## src/rtl/prio_enc_queue.sv

```systemverilog
// Multi-request priority encoder: pending requests are queued in a bit register
// and issued one index per accepted beat, fixed-LSB or round-robin priority.
module prio_enc_queue #(
  parameter int N    = 8,
  parameter int W    = (N > 1) ? $clog2(N) : 1,
  parameter int MODE = 0
) (
  input  logic         clk,
  input  logic         rst_n,
  input  logic         en,
  input  logic [N-1:0] req_in,
  output logic [W-1:0] out_idx,
  output logic         out_valid,
  input  logic         out_ready,
  output logic [N-1:0] pending
);

  typedef enum logic {EMPTY = 1'b0, FULL = 1'b1} state_t;

  state_t       state_q;
  logic [N-1:0] pend_q;
  logic [N-1:0] pend_d;
  logic [W-1:0] out_idx_q;
  logic [W-1:0] rr_ptr_q;

  logic [W-1:0] sel_idx;
  logic         sel_any;
  logic         sel_found;
  logic         load;
  logic [N-1:0] clr_mask;
  logic [N-1:0] set_mask;
  int           scan_pos;

  assign sel_any = |pend_q;
  assign load    = (state_q == EMPTY) || out_ready;

  // Round-robin scan starts one past the last issued index and wraps modulo N,
  // so a non-power-of-two N never yields an out-of-range index.
  always_comb begin
    sel_idx   = '0;
    sel_found = 1'b0;
    scan_pos  = 0;
    if (MODE == 0) begin
      for (int k = N - 1; k >= 0; k--) begin
        if (pend_q[k]) sel_idx = W'(k);
      end
    end else begin
      for (int k = 1; k <= N; k++) begin
        scan_pos = (int'(rr_ptr_q) + k) % N;
        if (!sel_found && pend_q[scan_pos]) begin
          sel_idx   = W'(scan_pos);
          sel_found = 1'b1;
        end
      end
    end
  end

  // New requests are OR-ed in after the clear, so a re-request of the bit
  // being issued this cycle survives and is issued again later.
  always_comb begin
    clr_mask = '0;
    if (load && sel_any) clr_mask = N'(1) << sel_idx;
    set_mask = en ? req_in : '0;
    pend_d   = (pend_q & ~clr_mask) | set_mask;
  end

  always_ff @(posedge clk or negedge rst_n) begin
    if (!rst_n) begin
      state_q   <= EMPTY;
      pend_q    <= '0;
      out_idx_q <= '0;
      rr_ptr_q  <= W'(N - 1);
    end else begin
      pend_q <= pend_d;
      if (load) begin
        if (sel_any) begin
          state_q   <= FULL;
          out_idx_q <= sel_idx;
          rr_ptr_q  <= sel_idx;
        end else begin
          state_q <= EMPTY;
        end
      end
    end
  end

  assign out_idx   = out_idx_q;
  assign out_valid = (state_q == FULL);
  assign pending   = pend_q;

endmodule

```

## config.mk

```make
export PLATFORM = asap7
export DESIGN_NAME = prio_enc_queue
export DESIGN_NICKNAME = d
export VERILOG_FILES = /design/src/rtl/prio_enc_queue.sv
export SDC_FILE = /design/constraint.sdc
export NUM_CORES = 1
export LEC_CHECK = 0
export BUFFER_PORTS_ARGS = -buffer_cell BUFx2_ASAP7_75t_R
export CAP_MARGIN = 20
export CORE_MARGIN = 1.2
export CORE_UTILIZATION = 50
export CORNER = BC
export DETAILED_ROUTE_END_ITERATION = 10
export PLACE_DENSITY = 0.79
export SYNTH_ARGS = -nofsm -noshare
export SYNTH_HDL_FRONTEND = slang
export SYNTH_SLANG_ARGS = --single-unit
export TNS_END_PERCENT = 100
```

## constraint.sdc

```tcl
# times in ps, capacitances in fF
create_clock -name clk -period 160 [get_ports clk]
set_input_delay 16 -clock clk [delete_from_list [all_inputs] [get_ports clk]]
set_output_delay 16 -clock clk [all_outputs]
set_load 1 [all_outputs]
```

==> metrics.csv, run 1 <==
metric;value;unit
DR WL/cell;1.37;µm
Slew Limit Fails;0;
PD cells;17800;nW/µm²
CTS root buf;BUFx2;
DRT iter0 DRCs;29;
max incr delay on CP;50;ps
placed instance area;12.7;µm²
Crit Path Category;reg2reg;
GR Overflow Total;0;
first-pass GRT wire length;329;µm
initial core utilization;54.9;%
setup_tns;0;ps
RSZ-0062 raised after global routing;false;
Routed Antenna Nets;0;
number of clock buffers inserted by TritonCTS;3;
outcome;completed;
DIE AREA;45.6;µm²
Rows;15;
die width;6.76;µm
most frequent cells in the layout;BUFx2 (34), DFFASRHQNx1 (12), TIEHIx1 (12);
Syn Area/Cell;0.144;µm²
CP Launch Point;pending[7];
Rel. slew slack;87.6;%
post-route setup slack;4.87;ps
CP endpoint;pending[7];
Setup Fix Bufs, Post-CTS;0;
Max VDD drop;4.32;mV
Die H;6.76;µm
htree depth;1;
drt via density;5.01;
Pleak;7.25;nW
Pre-Repair DR Iteration Count;3;
core area;17.3;µm²
slowest CP cell;DFFASRHQNx1;
fraction of layout cells with a size suffix above 1;52.2;%
GRT Total Usage;6.15;%
fillers;93;
number of I/O pins;24;
Worst EP required;178;ps
Max Freq;6450;MHz
worst-skew pair later-pin latency;30;ps
vias in the first global route;770;
CP Launch Type;register;
maximum clock insertion buffer count;2;
max-cap violations;0;
synthesis-stage register bit count;12;
Period minus WS final;155;ps
Routability Congestion;0.466;
clk slew on worst S/H paths;15;ps
dpl cells;132;
Worst Path Buf+Inv;0;
number of port buffers;23;
post-DP HPWL;157;µm
Mapped Cells;66;
family with the most delay on the worst path;simple AND/OR/NAND/NOR gates;
final core utilization;78.1;%
Slew @ Worst Pin;39.7;ps
Crit Reg-Reg Endpoint;pending[7];
worst-path maximum fanout;3;
largest net degree at the start of global routing;13;
pre-CTS setup slack;6.54;ps
Non-Filler Instances;143;
# clock sinks;12;
reg2reg start;pending[7];
distinct cell type count after synthesis;24;
crit end category;register;
Setup Viol. Count Final;0;
n_diodes;0;
Fin. Hold Viols;0;
commonest non-fill, non-tap cell in the layout;BUFx2;
area of the mapped netlist;9.49;µm²
final hold slack;4.45;ps
Total Power;0.240;mW
WP data arrival;173;ps
Yosys top cell area share;47.9;%
fin area;13.5;µm²
DR vias;717;
Synth area leader;DFFASRHQNx1;
drt total wl;196;µm
CTS tree;built;
Seq/Total Area, Yosys;47.9;%
drc violations;0;
Critical Path Stages;5;
cell chain of the critical path;AND4x2 > NOR2x2 > AND2x4 > NAND2x2 > AO221x2;
r2r setup slk;5;ps
Ys Warns;1;
number of nets in the layout;127;
Worst Reg-to-Reg Cells;5;
post-route clock period utilization;97.0;%
clock skew;1.45;ps
HP Class;in2reg;
Synth area leaders;DFFASRHQNx1 (48%), AO21x1 (6.5%), INVx1 (5.1%);
P&R area growth vs syn;42.2;%
==> where the power goes <==
group	leakage (nW)	internal (mW)	switching (mW)	total [mW]
combinational	5.64	0.0353	0.0320	0.0673
clock	0.130	0.0254	0.0354	0.0607
sequential	1.48	0.104	0.00754	0.112
total	7.25	0.165	0.0749	0.240
==> registers in the layout (all words and copies together) (netlist names) <==
signal     flops
out_idx        3
pending        8
out_valid      1
==> cells in the mapped netlist <==
master        n
AND2x2        2
AND2x4        1
AND3x1        1
AND3x4        1
AND4x2        1
AO21x1        7
AO21x2        1
AO221x2       1
AO22x1        1
AO22x2        2
AOI21x1       3
BUFx3         1
DFFASRHQNx1  12
INVx1        11
INVx2         3
NAND2x1       3
NAND2x2       1
NOR2x1        4
NOR2x2        1
OA211x2       2
OA21x2        4
OA22x2        1
OR2x2         1
TIEHIx1       1
==> cell families after synthesis <==
family                 synth area share [%]
flip-flops                             47.9
buffers and inverters                  7.83
AND/OR/NAND/NOR                        18.1
AO/OA/AOI/OAI                          25.7
other                                 0.461
==> how the worst min path moves through the flow <==
stage / slack [ps] / startpoint / depth (start not counted) / to
final: 4 / req_in[7] / 2 / pending[7]
after global routing: 4 / req_in[7] / 2 / pending[7]
after CTS: 4 / req_in[7] / 2 / pending[7]
after detailed placement: 21 / rst_n / 1 / out_valid
after global placement: 21 / rst_n / 1 / out_valid
after floorplan: -0.9 / rst_n / 0 / out_idx[0]
==> area by class of cell <==
cell class | count | area (µm²) | area share, %
inverter | 14 | 0.656 | 4.86
multi-input combinational | 38 | 4.16 | 30.8
tap | 30 | 0.875 | 6.48
sequential | 12 | 4.55 | 33.7
timing repair buffer | 34 | 2.52 | 18.7
clock buffer | 3 | 0.219 | 1.62
tie | 12 | 0.525 | 3.89
==> routing by layer <==
layer  wire (µm)  vias to the layer above  track usage [%]  share of wire (%)
M1             -                      298                -                  -
M2            58                      356             10.5                 30
M3            93                       47             12.1                 47
M4            27                       16             3.84                 14
M5            16                        0             4.05                8.2
M6             0                        0                0                  0
M7             0                        -                0                  0
==> repair_timing <==
action	CTS	global route
gates resized for setup	0	0
setup endpoints to repair	0	0
endpoints found under the hold margin	18	0
hold buffers	8	0
Note: power is estimated with default switching activity, not from simulation.
==> run 2, diff against run 1 <==
Settings changed: CORE_MARGIN 1.2 to unset.
==> metrics.csv, run 2 (synthesis gave the netlist of run 1 again) <==
metric;value;unit;change
GRT Total Usage;6.15;%;about the same
hold_sp;req_in[7];;unchanged
CTS tree;built;;unchanged
fin area;13.7;µm²;was 13.5 µm²
number of port buffers;23;;unchanged
htree depth;1;;unchanged
number of nets in the layout;127;;unchanged
Rel. slew slack;87.0;%;was 87.6%
M4 GRT Util;2.47;%;was 3.84%
grt M2 use;12.0;%;was 10.5%
placed instance area;12.7;µm²;unchanged
PD cells;19800;nW/µm²;was 17800 nW/µm²
cell chain of the critical path;AND4x2 > NOR2x2 > AND2x4 > NAND2x2 > AO221x2;;unchanged
RSZ-0062 raised after global routing;false;;unchanged
Routed Antenna Nets;0;;unchanged
number of clock buffers inserted by TritonCTS;3;;unchanged
Routability Congestion;0.502;;was 0.466
WP data arrival;175;ps;was 173 ps
dpl cells;132;;unchanged
HP Class;in2reg;;unchanged
clk slew on worst S/H paths;17;ps;was 15 ps
Period minus WS final;157;ps;was 155 ps
Setup Viol. Count Final;0;;unchanged
r2r setup slk;3;ps;was 5 ps
Largest register FFs;8;;unchanged
Total Power;0.271;mW;was 0.240 mW
M3 usage;12.3;%;was 12.1%
drt via density;5.13;;was 5.01
largest net degree at the start of global routing;13;;unchanged
core area;17.5;µm²;was 17.3 µm²
# clock sinks;12;;unchanged
Crit Reg-Reg Endpoint;pending[7];;unchanged
worst-path maximum fanout;3;;unchanged
Slew @ Worst Pin;41.5;ps;was 39.7 ps
maximum clock insertion buffer count;2;;unchanged
post-route clock period utilization;97.9;%;was 97.0%
Crit Path Category;reg2reg;;unchanged
crit end category;register;;unchanged
CTS root buf;BUFx2;;unchanged
first-pass GRT wire length;314;µm;was 329 µm
outcome;completed;;unchanged
most frequent cells in the layout;BUFx2 (34), DFFASRHQNx1 (12), TIEHIx1 (12);;unchanged
DRT iter0 DRCs;16;;was 29
Worst EP required;179;ps;was 178 ps
GRT busiest layer;M3;;unchanged
initial core utilization;54.3;%;was 54.9%
drt total wl;190;µm;was 196 µm
Pre-Repair DR Iteration Count;3;;unchanged
slowest CP cell;DFFASRHQNx1;;unchanged
GR Overflow Total;0;;unchanged
DR WL/cell;1.32;µm;was 1.37 µm
Slew Limit Fails;0;;unchanged
CP Launch Type;register;;unchanged
max incr delay on CP;51;ps;was 50 ps
setup_tns;0;ps;unchanged
Pleak;7.40;nW;was 7.25 nW
commonest non-fill, non-tap cell in the layout;BUFx2;;unchanged
final hold slack;4.14;ps;was 4.45 ps
Rows;15;;unchanged
vias in the first global route;738;;was 770
die width;6.36;µm;was 6.76 µm
Fin. Hold Viols;0;;unchanged
Hold EP;pending[7];;unchanged
Worst Reg-to-Reg Cells;5;;unchanged
clock skew;1.59;ps;was 1.45 ps
n_diodes;0;;unchanged
DIE AREA;40.4;µm²;was 45.6 µm²
Max VDD drop;5.53;mV;was 4.32 mV
DR vias;738;;was 717
Die H;6.36;µm;was 6.76 µm
max-cap violations;0;;unchanged
Non-Filler Instances;144;;was 143
Max Freq;6380;MHz;was 6450 MHz
number of I/O pins;24;;unchanged
post-DP HPWL;153;µm;was 157 µm
fraction of layout cells with a size suffix above 1;52.6;%;was 52.2%
drc violations;0;;unchanged
worst-skew pair later-pin latency;30;ps;about the same
reg2reg start;pending[7];;unchanged
Hold Crit Depth;2;;unchanged
P&R area growth vs syn;44.1;%;was 42.2%
-- run 2: cell types whose count changed in the layout (fill, tap and decap cells not counted), sizes merged --
cell and delta:
BUF +1
-- run 2: area by class of cell --
| class | count | area [µm²] |
|---|---|---|
| fill | 88 | 3.82 |
| clock buffer | 4 | 0.394 |
| multi-input combinational | 38 | 4.16 |
| tap | 30 | 0.875 |
| tie | 12 | 0.525 |
| inverter | 14 | 0.656 |
| sequential | 12 | 4.55 |
| timing repair buffer | 34 | 2.52 |
-- run 2: worst max-delay path, delay by kind of cell (launching register included) --
family	cells	cell delay (ps)
compound gates	1	20
flops	1	51
simple gates	4	73
-- run 2: how the worst max path moves through the flow --
stage | end | startpoint | depth (start not counted) | slack (ps)
after CTS | pending[7] | pending[7] | 5 | 4
after global routing | pending[7] | pending[7] | 5 | 1
after global placement | pending[7] | pending[7] | 5 | 8
after floorplan | pending[7] | pending[5] | 5 | 6
after detailed placement | pending[7] | pending[7] | 5 | 5
final | pending[7] | pending[7] | 5 | 3
-- run 2: metrics by stage --
stage                     util, %  setup slack, ps
after detailed placement     72.6             5.11
after global routing         78.2             1.31
after CTS                    78.2             3.83
after global placement       72.6             8.30
final                        78.2             3.38
after floorplan                 -             6.20
-- run 2: layer usage --
| layer | wire length, µm | part of all wire, % | vias to the layer above |
|---|---|---|---|
| M7 | 0 | 0 | - |
| M6 | 0 | 0 | 0 |
| M5 | 11 | 5.8 | 0 |
| M4 | 18 | 9.5 | 19 |
| M3 | 96 | 51 | 44 |
| M2 | 64 | 34 | 376 |
| M1 | - | - | 299 |
-- run 2: where the power goes --
part / switching (mW) / internal [mW]
registers: 0.00802 / 0.104
logic: 0.0316 / 0.0353
clock network: 0.0384 / 0.0531
total: 0.0780 / 0.193
-- run 2: repair_timing --
item / in CTS / in global routing
hold buffers: 8 / 0
endpoints found under the hold margin: 18 / 0
resized for setup: 0 / 0
setup buffers: 0 / 0
==> run 3, diff against run 2 <==
Settings changed: CTS_CLUSTER_DIAMETER set to 40, GPL_TIMING_DRIVEN set to 0, REMOVE_ABC_BUFFERS set to 1.
==> metrics.csv, run 3 (synthesis gave the netlist of run 1 again) <==
metric;value;unit;change
pre-CTS setup slack;1.08;ps;was 5.11 ps
Worst Reg-to-Reg Cells;5;;unchanged
GRT Total Usage;6.33;%;was 6.15%
max-cap violations;0;;unchanged
number of clock buffers inserted by TritonCTS;3;;unchanged
drt via density;5.31;;was 5.13
CTS root buf;BUFx2;;unchanged
clk slew on worst S/H paths;18;ps;was 17 ps
outcome;completed;;unchanged
Total Power;0.270;mW;was 0.271 mW
Period minus WS final;156;ps;was 157 ps
maximum clock insertion buffer count;2;;unchanged
Routed Antenna Nets;0;;unchanged
Worst EP required;179;ps;about the same
first-pass GRT wire length;320;µm;was 314 µm
Routability Congestion;0.509;;was 0.502
post-route clock period utilization;97.4;%;was 97.9%
worst-skew pair later-pin latency;31;ps;was 30 ps
number of port buffers;23;;unchanged
initial core utilization;54.3;%;unchanged
post-DP HPWL;144;µm;was 153 µm
vias in the first global route;759;;was 738
worst-path maximum fanout;3;;unchanged
RSZ-0062 raised after global routing;false;;unchanged
largest net degree at the start of global routing;13;;unchanged
Crit Path Category;reg2reg;;unchanged
final core utilization;77.7;%;was 78.2%
fillers;100;;was 88
die width;6.36;µm;unchanged
htree depth;1;;unchanged
n_diodes;0;;unchanged
CP Launch Type;register;;unchanged
Die H;6.36;µm;unchanged
DR WL/cell;1.36;µm;was 1.32 µm
WP data arrival;175;ps;about the same
Largest register FFs;8;;unchanged
setup_tns;0;ps;unchanged
drc violations;0;;unchanged
CTS tree;built;;unchanged
Max VDD drop;5.47;mV;was 5.53 mV
commonest non-fill, non-tap cell in the layout;BUFx2;;unchanged
GR Overflow Total;0;;unchanged
CTS resizes;0;;unchanged
DIE AREA;40.4;µm²;unchanged
P&R area growth vs syn;43.2;%;was 44.1%
Slew Limit Fails;0;;unchanged
Slew @ Worst Pin;51.7;ps;was 41.5 ps
placed instance area;12.4;µm²;was 12.7 µm²
HP Class;in2reg;;unchanged
Fin. Hold Viols;0;;unchanged
post-route setup slack;4.20;ps;was 3.38 ps
most frequent cells in the layout;BUFx2 (34), DFFASRHQNx1 (12), TIEHIx1 (12);;unchanged
number of nets in the layout;126;;was 127
fraction of layout cells with a size suffix above 1;52.2;%;was 52.6%
drt total wl;194;µm;was 190 µm
core area;17.5;µm²;unchanged
Max Freq;6420;MHz;was 6380 MHz
number of I/O pins;24;;unchanged
fin area;13.6;µm²;was 13.7 µm²
# clock sinks;12;;unchanged
PD cells;19800;nW/µm²;about the same
DR vias;759;;was 738
Rows;15;;unchanged
Pre-Repair DR Iteration Count;2;;was 3
Pleak;7.37;nW;was 7.40 nW
clock skew;1.78;ps;was 1.59 ps
Hold Crit Depth;2;;unchanged
Rel. slew slack;83.9;%;was 87.0%
Setup Viol. Count Final;0;;unchanged
crit end category;register;;unchanged
DRT iter0 DRCs;16;;unchanged
## run 3: cell types whose count changed in the layout (fill, tap and decap cells not counted), sizes merged
cell / before / now
BUF: 38 / 37
## run 3: cell type report
class / instances / area (µm²) / share of cell area [%]
clock buffers: 4 / 0.394 / 2.90
inverters: 14 / 0.656 / 4.83
multi-input cells: 38 / 4.16 / 30.6
flip-flops and latches: 12 / 4.55 / 33.5
well taps: 30 / 0.875 / 6.44
tie cells: 12 / 0.525 / 3.86
repair buffers: 33 / 2.43 / 17.9
## run 3: per-layer routing
metal | vias up | track usage [%] | routed length (µm)
M3 | 60 | 13.6 | 104
M7 | - | 0 | 0
M4 | 16 | 3.40 | 21
M6 | 0 | 0 | 0
M5 | 0 | 2.74 | 10
M1 | 297 | - | -
M2 | 386 | 11.1 | 58
## run 3: critical path: stages, from the launching register on
cell and delay, ps:
DFFASRHQNx1 50, AND4x2 35, NOR2x2 12, AND2x4 19, NAND2x2 7, AO221x2 20
## run 3: what timing repair did
item	CTS	global route
pin swaps	0	0
setup buffers	1	1
setup endpoints to repair	1	1
endpoints found under the hold margin	18	0
hold buffers	8	0
## run 3: metrics by stage
| stage | hold WS (ps) | instances |
|---|---|---|
| floorplan | -0.903 | 76 |
| global placement | 20.5 | 129 |
| detailed placement | 20.6 | 129 |
| CTS | 3.11 | 142 |
| global route | 3.13 | 143 |
| finish | 3.09 | 143 |
## run 3: final timing paths
path	slack (ps)	endpoint	from
setup / recovery	4	pending[7]	pending[7]
hold / removal	3	pending[7]	req_in[7]
setup reg to reg	4	pending[7]	pending[7]
hold reg to reg	52	out_idx[2]	out_idx[2]
max in group asynchronous	142	pending[3]	rst_n
min in group asynchronous	8	pending[1]	rst_n
## run 3: power by group
group          switching [mW]  internal, mW  total, mW
Clock                  0.0404        0.0532     0.0936
Sequential            0.00896         0.104      0.113
Combinational          0.0299        0.0329     0.0628
Total                  0.0793         0.190      0.270
